==> src/rtl/binary_distributor.sv <==
// Pipelined binary-tree router: one keyed item per cycle steered to out[in_dest]; optional broadcast via BINARY_DISTRIBUTOR_BCAST_EN.
// Latency: number of registered nodes on the item's path (every LV_PER_STAGE-th level from the root; 0 = combinational).
// Backpressure: a blocked target stalls only its own path; illegal dests are accepted, discarded and flagged on drop_err.
module binary_distributor #(
    parameter int TARGET_CNT   = 5,
    parameter int KEY_WIDTH    = 6,
    parameter int DATA_WIDTH   = 16,
    parameter int LV_PER_STAGE = 1,
    parameter int DEST_WIDTH   = $clog2(TARGET_CNT)
) (
    input  logic                  clk,
    input  logic                  rst,
    input  logic                  in_vld,
    output logic                  in_rdy,
    input  logic [DEST_WIDTH-1:0] in_dest,
    input  logic [KEY_WIDTH-1:0]  in_key,
    input  logic [DATA_WIDTH-1:0] in_data,
    output logic [TARGET_CNT-1:0] out_vld,
    input  logic [TARGET_CNT-1:0] out_rdy,
    output logic [KEY_WIDTH-1:0]  out_key  [TARGET_CNT-1:0],
    output logic [DATA_WIDTH-1:0] out_data [TARGET_CNT-1:0],
    output logic                  drop_err
);

    localparam int NODE_CNT = TARGET_CNT - 1;
    localparam int MASK_W   = 1 << DEST_WIDTH;
    localparam logic [DEST_WIDTH:0] TGT_LIM = (DEST_WIDTH+1)'(TARGET_CNT);
`ifdef BINARY_DISTRIBUTOR_BCAST_EN
    localparam logic [DEST_WIDTH-1:0] BCAST_DEST = '1;
`endif

    // Bit t set when target t's leaf lies under the left child of node.
    function automatic logic [MASK_W-1:0] left_mask(input int node);
        int k;
        left_mask = '0;
        for (int t = 0; t < TARGET_CNT; t++) begin
            k = t + NODE_CNT;
            while (k > 2*node+1) k = (k-1)/2;
            left_mask[t] = (k == 2*node+1);
        end
    endfunction

    function automatic bit node_is_reg(input int node);
        int lvl;
        lvl = $clog2(node+2) - 1;
        if (LV_PER_STAGE == 0) return 1'b0;
        return (lvl % LV_PER_STAGE) == 0;
    endfunction

    logic legal, bcast, drop_sel, root_vld, drop_err_q;

    always_comb begin
        legal = ({1'b0, in_dest} < TGT_LIM);
        bcast = 1'b0;
`ifdef BINARY_DISTRIBUTOR_BCAST_EN
        bcast = !legal && (in_dest == BCAST_DEST);
`endif
        drop_sel = !legal && !bcast;
        root_vld = in_vld && !rst && !drop_sel;
    end

    always_ff @(posedge clk) begin
        if (rst) drop_err_q <= 1'b0;
        else     drop_err_q <= in_vld && drop_sel;
    end

    assign drop_err = drop_err_q;
    assign in_rdy   = !rst && (drop_sel || g_node[0].rdy);

    for (genvar n = 0; n < NODE_CNT; n++) begin : g_node
        localparam logic [MASK_W-1:0] LMASK = left_mask(n);
        localparam int LC = 2*n + 1;
        localparam int RC = 2*n + 2;

        logic                  p_vld, rdy;
        logic [DEST_WIDTH-1:0] p_dest, c_dest;
        logic [KEY_WIDTH-1:0]  p_key, c_key;
        logic [DATA_WIDTH-1:0] p_data, c_data;
        logic                  c_vld_l, c_vld_r, c_rdy_l, c_rdy_r;

        if (n == 0) begin : g_src
            assign p_vld  = root_vld;
            assign p_dest = in_dest;
            assign p_key  = rst ? '0 : in_key;
            assign p_data = rst ? '0 : in_data;
        end else if (n % 2 == 1) begin : g_src
            assign p_vld  = g_node[(n-1)/2].c_vld_l;
            assign p_dest = g_node[(n-1)/2].c_dest;
            assign p_key  = g_node[(n-1)/2].c_key;
            assign p_data = g_node[(n-1)/2].c_data;
        end else begin : g_src
            assign p_vld  = g_node[(n-1)/2].c_vld_r;
            assign p_dest = g_node[(n-1)/2].c_dest;
            assign p_key  = g_node[(n-1)/2].c_key;
            assign p_data = g_node[(n-1)/2].c_data;
        end

        if (LC < NODE_CNT) begin : g_lrdy
            assign c_rdy_l = g_node[LC].rdy;
        end else begin : g_lrdy
            assign c_rdy_l = out_rdy[LC-NODE_CNT];
        end

        if (RC < NODE_CNT) begin : g_rrdy
            assign c_rdy_r = g_node[RC].rdy;
        end else begin : g_rrdy
            assign c_rdy_r = out_rdy[RC-NODE_CNT];
        end

        if (node_is_reg(n)) begin : g_body
            logic                  vld_q, vld_d, sel_l, leave, load;
            logic [DEST_WIDTH-1:0] dest_q, dest_d;
            logic [KEY_WIDTH-1:0]  key_q, key_d;
            logic [DATA_WIDTH-1:0] data_q, data_d;
`ifdef BINARY_DISTRIBUTOR_BCAST_EN
            logic sent_l_q, sent_l_d, sent_r_q, sent_r_d, bc;
`endif

            always_comb begin
                sel_l   = LMASK[dest_q];
                c_vld_l = vld_q && sel_l;
                c_vld_r = vld_q && !sel_l;
                leave   = sel_l ? c_rdy_l : c_rdy_r;
`ifdef BINARY_DISTRIBUTOR_BCAST_EN
                // Broadcast entry is held until each child has taken its copy.
                bc = (dest_q == BCAST_DEST);
                if (bc) begin
                    c_vld_l = vld_q && !sent_l_q;
                    c_vld_r = vld_q && !sent_r_q;
                    leave   = (sent_l_q || c_rdy_l) && (sent_r_q || c_rdy_r);
                end
`endif
                rdy    = !vld_q || leave;
                load   = p_vld && rdy;
                vld_d  = load || (vld_q && !leave);
                dest_d = load ? p_dest : dest_q;
                key_d  = load ? p_key  : key_q;
                data_d = load ? p_data : data_q;
`ifdef BINARY_DISTRIBUTOR_BCAST_EN
                sent_l_d = !(load || leave) && (sent_l_q || (c_vld_l && c_rdy_l));
                sent_r_d = !(load || leave) && (sent_r_q || (c_vld_r && c_rdy_r));
`endif
            end

            always_ff @(posedge clk) begin
                if (rst) begin
                    vld_q  <= 1'b0;
                    dest_q <= '0;
                    key_q  <= '0;
                    data_q <= '0;
`ifdef BINARY_DISTRIBUTOR_BCAST_EN
                    sent_l_q <= 1'b0;
                    sent_r_q <= 1'b0;
`endif
                end else begin
                    vld_q  <= vld_d;
                    dest_q <= dest_d;
                    key_q  <= key_d;
                    data_q <= data_d;
`ifdef BINARY_DISTRIBUTOR_BCAST_EN
                    sent_l_q <= sent_l_d;
                    sent_r_q <= sent_r_d;
`endif
                end
            end

            assign c_dest = dest_q;
            assign c_key  = key_q;
            assign c_data = data_q;
        end else begin : g_body
            logic sel_l;

            always_comb begin
                sel_l   = LMASK[p_dest];
                c_vld_l = p_vld && sel_l;
                c_vld_r = p_vld && !sel_l;
                rdy     = sel_l ? c_rdy_l : c_rdy_r;
`ifdef BINARY_DISTRIBUTOR_BCAST_EN
                // Without storage a fork must hand off to both children in the same cycle.
                if (p_dest == BCAST_DEST) begin
                    c_vld_l = p_vld && c_rdy_r;
                    c_vld_r = p_vld && c_rdy_l;
                    rdy     = c_rdy_l && c_rdy_r;
                end
`endif
            end

            assign c_dest = p_dest;
            assign c_key  = p_key;
            assign c_data = p_data;
        end
    end

    for (genvar t = 0; t < TARGET_CNT; t++) begin : g_tgt
        localparam int K = t + NODE_CNT;
        localparam int P = (K-1)/2;
        logic unused_dest;

        if (K % 2 == 1) begin : g_side
            assign out_vld[t] = g_node[P].c_vld_l;
        end else begin : g_side
            assign out_vld[t] = g_node[P].c_vld_r;
        end
        assign out_key[t]  = g_node[P].c_key;
        assign out_data[t] = g_node[P].c_data;
        assign unused_dest = ^g_node[P].c_dest;
    end

endmodule

==> config.mk <==
export PLATFORM = ihp-sg13g2
export DESIGN_NAME = binary_distributor
export DESIGN_NICKNAME = d
export VERILOG_FILES = /design/src/rtl/binary_distributor.sv
export SDC_FILE = /design/constraint.sdc
export NUM_CORES = 1
export LEC_CHECK = 0
export BUFFER_PORTS_ARGS = -buffer_cell sg13g2_buf_2
export CORE_AREA = 35 35 162 165
export CTS_BUF_LIST = sg13g2_buf_8
export DETAILED_ROUTE_END_ITERATION = 10
export DIE_AREA = 0 0 197 200
export GPL_ROUTABILITY_DRIVEN = 0
export GPL_TIMING_DRIVEN = 0
export PLACE_DENSITY = 0.89
export SYNTH_ARGS = -nofsm -noshare
export SYNTH_HDL_FRONTEND = slang
export SYNTH_SLANG_ARGS = --single-unit
==> constraint.sdc <==
create_clock -name clk -period 2.3 [get_ports clk]
set_input_delay 0.115 -clock clk [delete_from_list [all_inputs] [get_ports clk]]
set_output_delay 0.115 -clock clk [all_outputs]
set_load 0.01 [all_outputs]
# Yosys cells after proc, flatten, opt, wreduce, memory -nomap -nowiden
# Memory sizes are Yosys's and may differ from the RTL's. A register that Yosys moved wholly into a read port is not among the register bits.
# Cells that the tools add are included.
[op_classes] n_reduce_logical=43 n_mux=16 order_cmp=5
[ops] operator="$mux 3" count=8
[ops] operator="$logic_and 1x1->1" count=20
[ops] operator="$lt 3x4->1 const B" count=4
[ops] operator="$logic_not 1->1" count=14
[ops] operator="$logic_or 1x1->1" count=9
[ops] operator="$mux 1" count=8
[ops] operator="$lt 3x3->1 const B" count=1
[totals] mem_bits_ro=32 reg_bits=105 elab_cells=85 in_bits=33 memories=4 out_inout_bits=117
[memory_table] memory="(name not given)" words=8 word_bits=1 rd=1 rd_ports_with_merged_regs=1 wr=0 line="120" source="sel_l = LMASK[dest_q];"
[memory_table] memory="(name not given)" words=8 word_bits=1 rd=1 rd_ports_with_merged_regs=1 wr=0 line="120"
[memory_table] memory="(name not given)" words=8 word_bits=1 rd=1 rd_ports_with_merged_regs=1 wr=0 line="120"
[memory_table] memory="(name not given)" words=8 word_bits=1 rd=1 rd_ports_with_merged_regs=1 wr=0 line="120"

# Depth between registers and ports, before layout
# Gate-level depths: netlist of run 1.
[logic_depth] word_depth=11 depth_mapped=7 ltp_nobuf=5

# Worst setup path before layout of run 1
# No wires, ideal clock.
[synth_timing] path_kind="reg-to-reg" start="register, netlist name g_node[3].g_body.sel_l" end="register g_node[0].g_body.data_q[0]" arrival_ns=0.980 path_buffers=2 setup_slack_ns=1.198 setup_time_ns=0.122 stages_incl_launch_ff=8 synth_period_minus_slack_ns=1.102 cell_sequence="dfrbpq_1 > mux2_2 > nor2_2 > o21ai_1 > nand4_1 > buf_4 > buf_16 > mux2_1"
[synth_rtl] element="end signal: assignment" line="159" source="data_q <= data_d;"
[synth_rtl] element="end: declaration" line="114" source="logic [DATA_WIDTH-1:0] data_q, data_d;"

==> results of run 1 <==
## sequential cells by signal, indices dropped and copies added (netlist names)
| name | count |
|---|---|
| g_node.c_dest | 12 |
| g_node.c_key | 24 |
| drop_err | 1 |
| g_node.c_data | 64 |
| g_node.g_body.vld_q | 4 |
| g_node.g_body.sel_l | 4 |
## report_power, final
group          switching [mW]  internal [mW]  total [mW]
clock                   0.434          0.543       0.977
combinational           0.101         0.0887       0.190
sequential             0.0168           2.60        2.61
total                   0.552           3.23        3.78
## worst max-delay path: cells and delay by family, from the launching register on
family / cells / cell delay [ns]
AO/OA/AOI/OAI: 2 / 0.22
flip-flops: 1 / 0.22
buffers and inverters: 3 / 0.50
multiplexers: 2 / 0.42
AND/OR/NAND/NOR: 1 / 0.08
## cell usage in the layout (no fill, tap or decap), types with 2 or more instances in the layout
| master | count |
|---|---|
| a21oi_1 | 83 |
| tiehi | 109 |
| nor2_1 | 4 |
| nand4_1 | 2 |
| nand2_1 | 128 |
| buf_8 | 17 |
| o21ai_1 | 4 |
| nor2b_1 | 55 |
| dfrbpq_1 | 109 |
| buf_1 | 102 |
| inv_1 | 9 |
| nand2b_1 | 30 |
| buf_2 | 160 |
| buf_16 | 2 |
| nand3_1 | 3 |
| and2_1 | 4 |
| nor3_1 | 3 |
| mux2_1 | 27 |
## worst paths after layout
check                         start              endpoint  slack [ns]
max reg2reg  g_node[2].g_body.sel_l  g_node[0].c_data[11]        0.74
min reg2reg     g_node[3].c_dest[2]   g_node[3].c_dest[2]        0.30
max          g_node[2].g_body.sel_l  g_node[0].c_data[11]        0.74
min                          in_vld              drop_err        0.05
## per-layer routing
| layer | vias up | routed length (µm) | track usage (%) |
|---|---|---|---|
| Metal5 | - | 0 | 0 |
| Metal2 | 1992 | 12820 | 21.06 |
| Metal1 | 2333 | - | - |
| Metal4 | 0 | 811 | 0.1442 |
| Metal3 | 122 | 9668 | 11.73 |
## layout make-up
type | count | area, µm² | area share, %
tie | 109 | 791.1 | 6.532
clock inverter | 3 | 16.33 | 0.1348
multi-input combinational | 351 | 3233 | 26.70
clock buffer | 17 | 401.0 | 3.311
sequential | 109 | 5340 | 44.09
buffer | 85 | 722.1 | 5.963
timing repair buffer | 180 | 1575 | 13.00
inverter | 6 | 32.66 | 0.2697
## kinds of logic after synthesis
group                     count (synthesis)  synth area share [%]
buffers and inverters                    91                 8.086
AOI/OAI and AO/OA                        88                 8.610
DFF                                     109                 57.20
muxes                                    28                 5.462
other                                     1               0.07775
and+or+nand+nor                         234                 20.41
xor gates and xnor gates                  1                0.1555
==> summary.txt, run 1 <==
Run status
  – Status: complete, but fails checks
  – Failing checks: fanout limit

Floorplanning
  – Die area: 39400 µm²
  – Tapcells: 0
  – I/O pins: 150
  – Die H: approximately 200 µm
  – Core box area: roughly 16000 µm²
  – Chip width: between 150 and 200 µm
  – Rows: 33
  – Initial core utilization: between 50 and 60%

Power and ir drop
  – Tot Pwr: between 3 and 4 mW
  – Lkg Pwr: about 300 nW
  – IR drop worst, VDD: approximately 5400 µV
  – Pwr Density: around 310 nW/µm²

Route
  – Routed Antenna Nets: 0
  – Vias per cell: about 5.2
  – Routed len/inst: between 20 and 30 µm
  – Routed Wire Length: between 20 and 25 mm
  – First-pass DRT Iterations: 4
  – Via count: 4447
  – DRC Markers: 0
  – Initial DRC Count: between 200 and 250

Worst setup path
  – Slowest CP cell: buf_1
  – Max stage delay on crit path: about 0.24 ns
  – Cell chain of the critical path: mux2_1, o21ai_1, o21ai_1, nand4_1, buf_4, buf_16, buf_1, mux2_1
  – Crit end category: flop
  – Reg2Reg Depth: 8
  – Req. time, crit path: around 2.4 ns
  – Crit path DAT: between 1.5 and 2 ns
  – Crit path launch type: flop
  – Critical setup path kind: flop to flop
  – Worst Path Max Fanout: 8

Timing
  – RSZ-0062 raised after global routing: no
  – Slew margin rel.: between 80% and 90%
  – Worst-Margin Slew: approximately 0.28 ns
  – Final Hold Vio Count: 0
  – Slew Viols, Final: 0
  – Setup ws final: around 0.74 ns
  – Fin crit share: just under 70%
  – Max-fanout violation count: 1
  – Clk_skew: ~0.0031 ns
  – Final min period: 1.556 ns
  – Hold WS: 0.05123 ns
  – Final TNS setup: 0 ns
  – Endpoints failing setup: 0
  – FMAX: between 600 and 700 MHz

Finish
  – Final instance area: roughly 12000 µm²
  – # fillers: 680
  – Final Net Count: around 890
  – Final Util: 76.62%
  – Area delta synth->final: 29.74%
  – Share of cells above drive strength 1: a little over a fifth
  – Ant diodes: 0
  – Final non-filler cell total: 860

Synthesis
  – Synthesized area per cell: around 17 µm²
  – Synth unique cells: 26
  – Register area share after synthesis: between 50% and 60%
  – Post-synthesis cell count: approximately 550
  – Primary FF master, synth: dfrbpq_1
  – Yosys warning count: 1
  – Synth Cell Area: between 9000 and 10000 µm²
  – Share of the synthesized area in the top cell type: between 50% and 60%
  – Synth top area cells: dfrbpq_1 57%, nand2_1 10%, a21oi_1 8.1%, buf_1 5.4%, nor2b_1 5.3%
  – Most numerous cell in the Yosys netlist: nand2_1
  – Post-synth top area cell: dfrbpq_1
  – Most instantiated cells after synthesis: 128 x nand2_1, 109 x dfrbpq_1, 83 x a21oi_1
  – #FFs+latches synth: 109

Global route
  – GRT Total Usage: around 8%
  – First-pass GRT wire length: around 35 mm
  – Total grt overflow: 0
  – Vias in the first global route: 4624
  – Initial antenna violation count: 0
  – Largest net degree at the start of global routing: 17

Place
  – Placement Cell Area: roughly 12000 µm²
  – HPWL after DPL: just under 20 mm
  – PortBufs: approximately 150
  – Placed Cells: 840
  – Pre-CTS WS: approximately 0.77 ns

Clocking
  – Clock tree sinks: between 100 and 150
  – Root buffer cell: buf_8
  – Clk buf depth: 2
  – Hold_buf cts: 0
  – TritonCTS clock tree: built
  – Clock Latency Late Sink: around 0.23 ns
  – CTS Buf Count: 17
  – H-Tree Level Count: 4
  – Post_cts resized: 0
  – Post-CTS setup buffer count: 0
  – Clk pin slew, worst setup/hold paths: ~0.030 ns

Job
  – Max Cap Violations: 0

Min path
  – WHS Path Cells: 3
  – Hold Crit Class: primary input to flop
Note: power is estimated with default switching activity, not from simulation.
==> run 2: changes to the inputs <==
CORE_AREA = 35 35 175 178   (was 35 35 162 165)
DIE_AREA = 0 0 210 213   (was 0 0 197 200)
PLACE_DENSITY = 0.78   (was 0.89)
clock period = 1.35 ns   (was 2.3 ns; I/O delays follow)
==> run 2 against run 1 <==
Against the previous run:
- the run still ends with fanout limit unresolved
- cell count is 0.58% higher
- fmax is 23% higher
- sequential cell count stayed put
- clock skew is 0.0014 ns higher
- worst hold slack worse by 0.030 ns
- via count is 1.5% lower
==> summary.txt, run 2 (same netlist as run 1, synthesis figures left out) <==
Timing
  – Slew margin rel.: 91.52% (+2.6 points)
  – Final Hold Vio Count: 0 (unchanged)
  – Final min period: 1.267 ns (-0.2893 ns)
  – Fin crit share: 93.82% (+26 points)
  – Hold WS: 0.02161 ns (-0.02961 ns)
  – FMAX: 789.5 MHz (+23%)
  – Clk_skew: 0.004550 ns (+0.001430 ns)
  – Endpoints failing setup: 0 (unchanged)
  – Worst-Margin Slew: 0.2126 ns (-0.06598 ns)
  – Slew Viols, Final: 0 (unchanged)
  – Max-fanout violation count: 1 (unchanged)
  – Final TNS setup: 0 ns (unchanged)

Worst setup path
  – Worst Path Max Fanout: 8 (unchanged)
  – CP startpoint: g_node[2].g_body.sel_l
  – End point of the critical path: g_node[2].c_key[4]
  – Crit path launch type: flop
  – Reg2reg start: g_node[2].g_body.sel_l
  – Critical R2R Capture: g_node[2].c_key[4]
  – Critical setup path kind: flop to flop
  – Crit path DAT: 1.37 ns (-0.30 ns)
  – Crit end category: flop
  – Worst reg-to-reg setup slack: 0.08 ns (-0.66 ns)
  – Reg2Reg Depth: 9 (+1)
  – Req. time, crit path: 1.45 ns (-0.96 ns)

Floorplanning
  – Core box area: 19540 µm² (+24%)
  – Die area: 44730 µm² (+14%)
  – Chip width: 210 µm (+6.6%)
  – Tapcells: 0 (unchanged)
  – Die H: 213 µm (+6.5%)
  – Rows: 37 (+12%)
  – Initial core utilization: 47.78% (-11 points)
  – I/O pins: 150 (unchanged)

Finish
  – Share of cells above drive strength 1: 23.24% (+2.1 points)
  – Max reg flops: 64 (unchanged)
  – Final instance area: 12270 µm² (+1.3%)
  – Commonest non-fill, non-tap cell in the layout: buf_2
  – Final Util: 62.81% (-14 points)
  – Area delta synth->final: 31.45%
  – Final Net Count: 897 (+0.56%)
  – Ant diodes: 0 (unchanged)
  – Final non-filler cell total: 865 (+0.58%)
  – Most frequent cells in the layout: 166 x buf_2, 128 x nand2_1, 109 x tiehi

Run status
  – Failing checks: fanout limit
  – Status: complete, but fails checks

Clocking
  – Hold_buf cts: 0 (unchanged)
  – Clock Latency Late Sink: 0.23 ns (about the same)
  – Clock tree sinks: 109 (unchanged)
  – Clk buf depth: 2 (unchanged)
  – H-Tree Level Count: 4 (unchanged)
  – Root buffer cell: buf_8
  – TritonCTS clock tree: built
  – Clk pin slew, worst setup/hold paths: 0.03 ns (about the same)
  – CTS Buf Count: 17 (unchanged)

Route
  – Via count: 4380 (-1.5%)
  – First-pass DRT Iterations: 4 (unchanged)
  – Vias per cell: 5.064 (-2.1%)
  – Metal3 WL post-DR: 9.544 mm (-1.3%)
  – Routed Antenna Nets: 0 (unchanged)
  – Routed len/inst: 26.42 µm (-2.5%)
  – Routed Wire Length: 22.85 mm (-1.9%)
  – DRC Markers: 0 (unchanged)
  – Initial DRC Count: 296 (+32%)
  – WL Metal2: 12.38 mm (-3.5%)
  – Metal4 wire len: 917 µm (+13%)

Global route
  – Vias in the first global route: 4445 (-3.9%)
  – First-pass GRT wire length: 33.31 mm (-5.7%)
  – Metal4 usage in global routing: 0% (-0.14 points)
  – GRT Total Usage: 6.683% (-1.3 points)
  – Most Used Layer, Global Route: Metal2
  – Initial antenna violation count: 0 (unchanged)
  – Total grt overflow: 0 (unchanged)
  – GRT Metal2 Usage: 17.51% (-3.5 points)
  – Largest net degree at the start of global routing: 17 (unchanged)
  – GR Util Metal3: 10.05% (-1.7 points)

Place
  – HPWL after DPL: 19.27 mm (-0.55%)
  – Placement Cell Area: 11690 µm² (unchanged)
  – PortBufs: 148 (unchanged)
  – Placed Cells: 840 (unchanged)

Min path
  – Hold Crit Class: primary input to flop
  – WHS Path Cells: 3 (unchanged)

Power and ir drop
  – Lkg Pwr: 519.5 nW (+71%)
  – Pwr Density: 526.4 nW/µm² (+69%)
  – IR drop worst, VDD: 5259 µV (-2.8%)

Job
  – Max Cap Violations: 0 (unchanged)
## run 2: cell types whose count changed in the layout (fill, tap and decap cells not counted), sizes merged
cell and change:
buf +5
## run 2: per-stage QoR
| stage | power [mW] | setup WS [ns] |
|---|---|---|
| 2_1_floorplan | 4.695 | 0.2478 |
| 3_3_place_gp | 4.784 | 0.1238 |
| 3_5_place_dp | 4.810 | -0.1690 |
| 4_1_cts | 6.478 | 0.006443 |
| 5_1_grt | 6.626 | -0.009193 |
| 6_report | 6.459 | 0.08337 |
## run 2: area by class of cell
type                    count  area (µm²)
fillers                  1024        7265
flip-flops and latches    109        5342
multi-input cells         351        3244
repair buffers            185        1711
tie cells                 109       791.1
plain buffers              85       733.0
clock buffers              17       401.0
inverters                   6       32.66
clock inverters             3       16.33
## run 2: how the worst min path moves through the flow
stage,from,to,slack [ns]
global route,in_vld,drop_err,0.01
global placement,in_vld,drop_err,0.24
CTS,in_vld,drop_err,0.01
detailed placement,in_vld,drop_err,0.25
floorplan,in_vld,drop_err,0.16
finish,in_vld,drop_err,0.02
## run 2: what timing repair did
item                       4_1_cts  5_1_grt
setup endpoints to repair       49       66
gates resized for setup         11       21
setup buffers                    1        4
pin swaps                        2        2
## run 2: layer usage
layer	share of wire [%]	vias to the layer above
Metal1	-	2333
Metal3	42	110
Metal4	4.0	2
Metal5	0.053	-
Metal2	54	1935
## run 2: worst max-delay path, stage by stage (launching register included)
cell,delay (ns)
dfrbpq_1,0.20
mux2_1,0.16
nand2b_1,0.10
nor2b_1,0.11
buf_2,0.09
buf_4,0.11
buf_2,0.10
buf_4,0.12
nand2_1,0.07
a21oi_1,0.08
## run 2: where the power goes
group	internal, mW	switching (mW)
clock	0.925	0.748
sequential	4.43	0.0272
combinational	0.164	0.169
==> run 3: changes to the inputs <==
CELL_PAD_IN_SITES_DETAIL_PLACEMENT = 0   (was not set)
CELL_PAD_IN_SITES_GLOBAL_PLACEMENT = 2   (was not set)
CORE_AREA = 35 35 207 210   (was 35 35 175 178)
DIE_AREA = 0 0 242 245   (was 0 0 210 213)
PLACE_DENSITY = not set   (was 0.78)
PLACE_DENSITY_LB_ADDON = 0.1   (was not set)
==> run 3 against run 2 <==
Against the previous run:
- the flow still finishes with violations (fanout limit)
- combinational power grew 2%
- via count is 4.9% lower
- critical path depth is the same
- sequential power about the same
- cell area is 0.59% higher
- largest power group unchanged
==> summary.txt, run 3 (same netlist as run 1, synthesis figures left out) <==
Place
  – HPWL after DPL: 20.53 mm (+6.5%)
  – PortBufs: 148 (unchanged)

Floorplanning
  – Core box area: 29230 µm² (+50%)
  – Initial core utilization: 31.94% (-16 points)
  – I/O pins: 150 (unchanged)
  – Rows: 45 (+22%)
  – Chip width: 242 µm (+15%)
  – Die H: 245 µm (+15%)
  – Die area: 59290 µm² (+33%)
  – Tapcells: 0 (unchanged)

Min path
  – Hold path startpoint: in_dest[2]
  – Hold EP: drop_err
  – WHS Path Cells: 3 (unchanged)
  – Hold Crit Class: primary input to flop

Timing
  – Slew Viols, Final: 0 (unchanged)
  – Slew margin rel.: 89.40% (-2.1 points)
  – Max-fanout violation count: 1 (unchanged)
  – Final Hold Vio Count: 0 (unchanged)
  – Endpoints failing setup: 0 (unchanged)
  – Final TNS setup: 0 ns (unchanged)
  – FMAX: 794.7 MHz (+0.66%)
  – Worst-Margin Slew: 0.2657 ns (+0.05311 ns)
  – Clk_skew: 0.002549 ns (-0.002000 ns)
  – RSZ-0062 raised after global routing: yes
  – Fin crit share: 93.21% (-0.62 points)
  – Final min period: 1.258 ns (-0.008365 ns)
  – Hold WS: 0.07561 ns (+0.05400 ns)

Worst setup path
  – Reg2Reg Depth: 9 (unchanged)
  – Worst reg-to-reg setup slack: 0.09 ns (about the same)
  – Crit path launch type: flop
  – Crit path DAT: 1.37 ns (about the same)
  – Crit end category: flop
  – Worst Path Max Fanout: 8 (unchanged)
  – Critical setup path kind: flop to flop
  – CP startpoint: g_node[3].g_body.sel_l
  – Critical R2R Capture: g_node[3].c_data[11]
  – Req. time, crit path: 1.46 ns (about the same)
  – Reg2reg start: g_node[3].g_body.sel_l

Finish
  – Max reg flops: 64 (unchanged)
  – Most frequent cells in the layout: 168 x buf_2, 128 x nand2_1, 109 x tiehi
  – Area delta synth->final: 32.23%
  – Commonest non-fill, non-tap cell in the layout: buf_2
  – Final Net Count: 899 (+0.22%)
  – Ant diodes: 0 (unchanged)
  – Share of cells above drive strength 1: 23.64% (+0.41 points)

Power and ir drop
  – Tot Pwr: 6.494 mW (+0.53%)
  – Sw Ratio: 14.96% (+0.35 points)
  – Pwr Density: 526.1 nW/µm² (about the same)
  – Switching power: 971.6 µW (+2.9%)
  – Portion of total power attributed to sequential cells: 68.6% (-0.3 points)
  – IR drop worst, VDD: 10160 µV (+93%)
  – Lkg Pwr: 1106 nW (+110%)
  – Power share of the clock group: 26.2% (+0.3 points)
  – Gate power share: 5.2% (about the same)
  – Internal power: 5.521 mW (+0.11%)

Route
  – Vias per cell: 4.803 (-5.2%)
  – First-pass DRT Iterations: 4 (unchanged)
  – Via count: 4164 (-4.9%)
  – Routed Wire Length: 24.38 mm (+6.7%)
  – Routed Antenna Nets: 0 (unchanged)
  – Routed len/inst: 28.12 µm (+6.4%)
  – Initial DRC Count: 99 (-67%)
  – DRC Markers: 0 (unchanged)

Global route
  – GRT Total Usage: 5.464% (-1.2 points)
  – Initial antenna violation count: 0 (unchanged)
  – Metal4 usage in global routing: 0% (unchanged)
  – Most Used Layer, Global Route: Metal2
  – Vias in the first global route: 4445 (unchanged)
  – Total grt overflow: 0 (unchanged)
  – First-pass GRT wire length: 34.98 mm (+5.0%)
  – Largest net degree at the start of global routing: 17 (unchanged)
  – GR Util Metal3: 9.685% (-0.37 points)
  – GRT Metal2 Usage: 12.39% (-5.1 points)

Clocking
  – CTS Buf Count: 17 (unchanged)
  – Clock Latency Late Sink: 0.24 ns (about the same)
  – Clock tree sinks: 109 (unchanged)
  – Clk pin slew, worst setup/hold paths: 0.03 ns (about the same)
  – Clk buf depth: 2 (unchanged)
  – TritonCTS clock tree: built
  – Root buffer cell: buf_8
  – H-Tree Level Count: 4 (unchanged)

Run status
  – Status: complete, but fails checks
  – Failing checks: fanout limit

Job
  – Max Cap Violations: 0 (unchanged)
[run 3: power groups by stage]
stage                     registers [mW]  clock network, mW  logic, mW
after global routing                4.46               1.88      0.377
after global placement              4.50                  0      0.298
after CTS                           4.45               1.76      0.329
after floorplan                     4.49                  0      0.207
final                               4.45               1.70      0.341
after detailed placement            4.50                  0      0.320
[run 3: layout make-up]
type                            count  area (µm²)
Buffer                             85       751.2
Clock buffer                       17       401.0
Clock inverter                      3       16.33
Fill cell                        1849       16890
Inverter                            6       32.66
Multi-Input combinational cell    351        3248
Sequential cell                   109        5343
Tie cell                          109       791.1
Timing Repair Buffer              187        1760
[run 3: worst max path at each step]
stage,end,depth (start not counted)
2_1_floorplan,g_node[0].c_data[0],7
4_1_cts,in_rdy,8
6_report,g_node[3].c_data[11],9
3_3_place_gp,g_node[2].c_data[8],7
5_1_grt,g_node[0].c_data[11],8
3_5_place_dp,in_rdy,8
[run 3: critical path, cell delays in order (launching register included)]
cell	delay (ns)
dfrbpq_2	0.19
mux2_2	0.18
nand2b_1	0.12
nand3_1	0.07
buf_2	0.09
buf_4	0.11
buf_2	0.10
buf_2	0.12
nand2_1	0.07
a21oi_1	0.07
[run 3: per-layer routing]
layer	up-vias	share of wire, %	wire (µm)
Metal5	-	0	0
Metal1	2356	-	-
Metal2	1777	51	12440
Metal3	31	48	11800
Metal4	0	0.55	135
[run 3: timing repair]
action                                 4_1_cts  5_1_grt
setup endpoints to repair                   41       76
endpoints found under the hold margin        1        0
gates resized for setup                     15       23
setup buffers                                3        3
pin swaps                                    2        3
hold buffers                                 1        0
[run 3: through the flow]
| stage | setup slack, ns | std cells | cell area [µm²] | utilization (%) |
|---|---|---|---|---|
| 3_3_place_gp | 0.05727 | 808 | 11460 | 39.21 |
| 6_report | 0.09173 | 867 | 12340 | 42.23 |
| 4_1_cts | 0.003401 | 864 | 12190 | 41.72 |
| 2_1_floorplan | 0.2478 | 660 | 10120 | - |
| 3_5_place_dp | -0.2468 | 840 | 11690 | 40.01 |
| 5_1_grt | -0.008542 | 867 | 12340 | 42.23 |
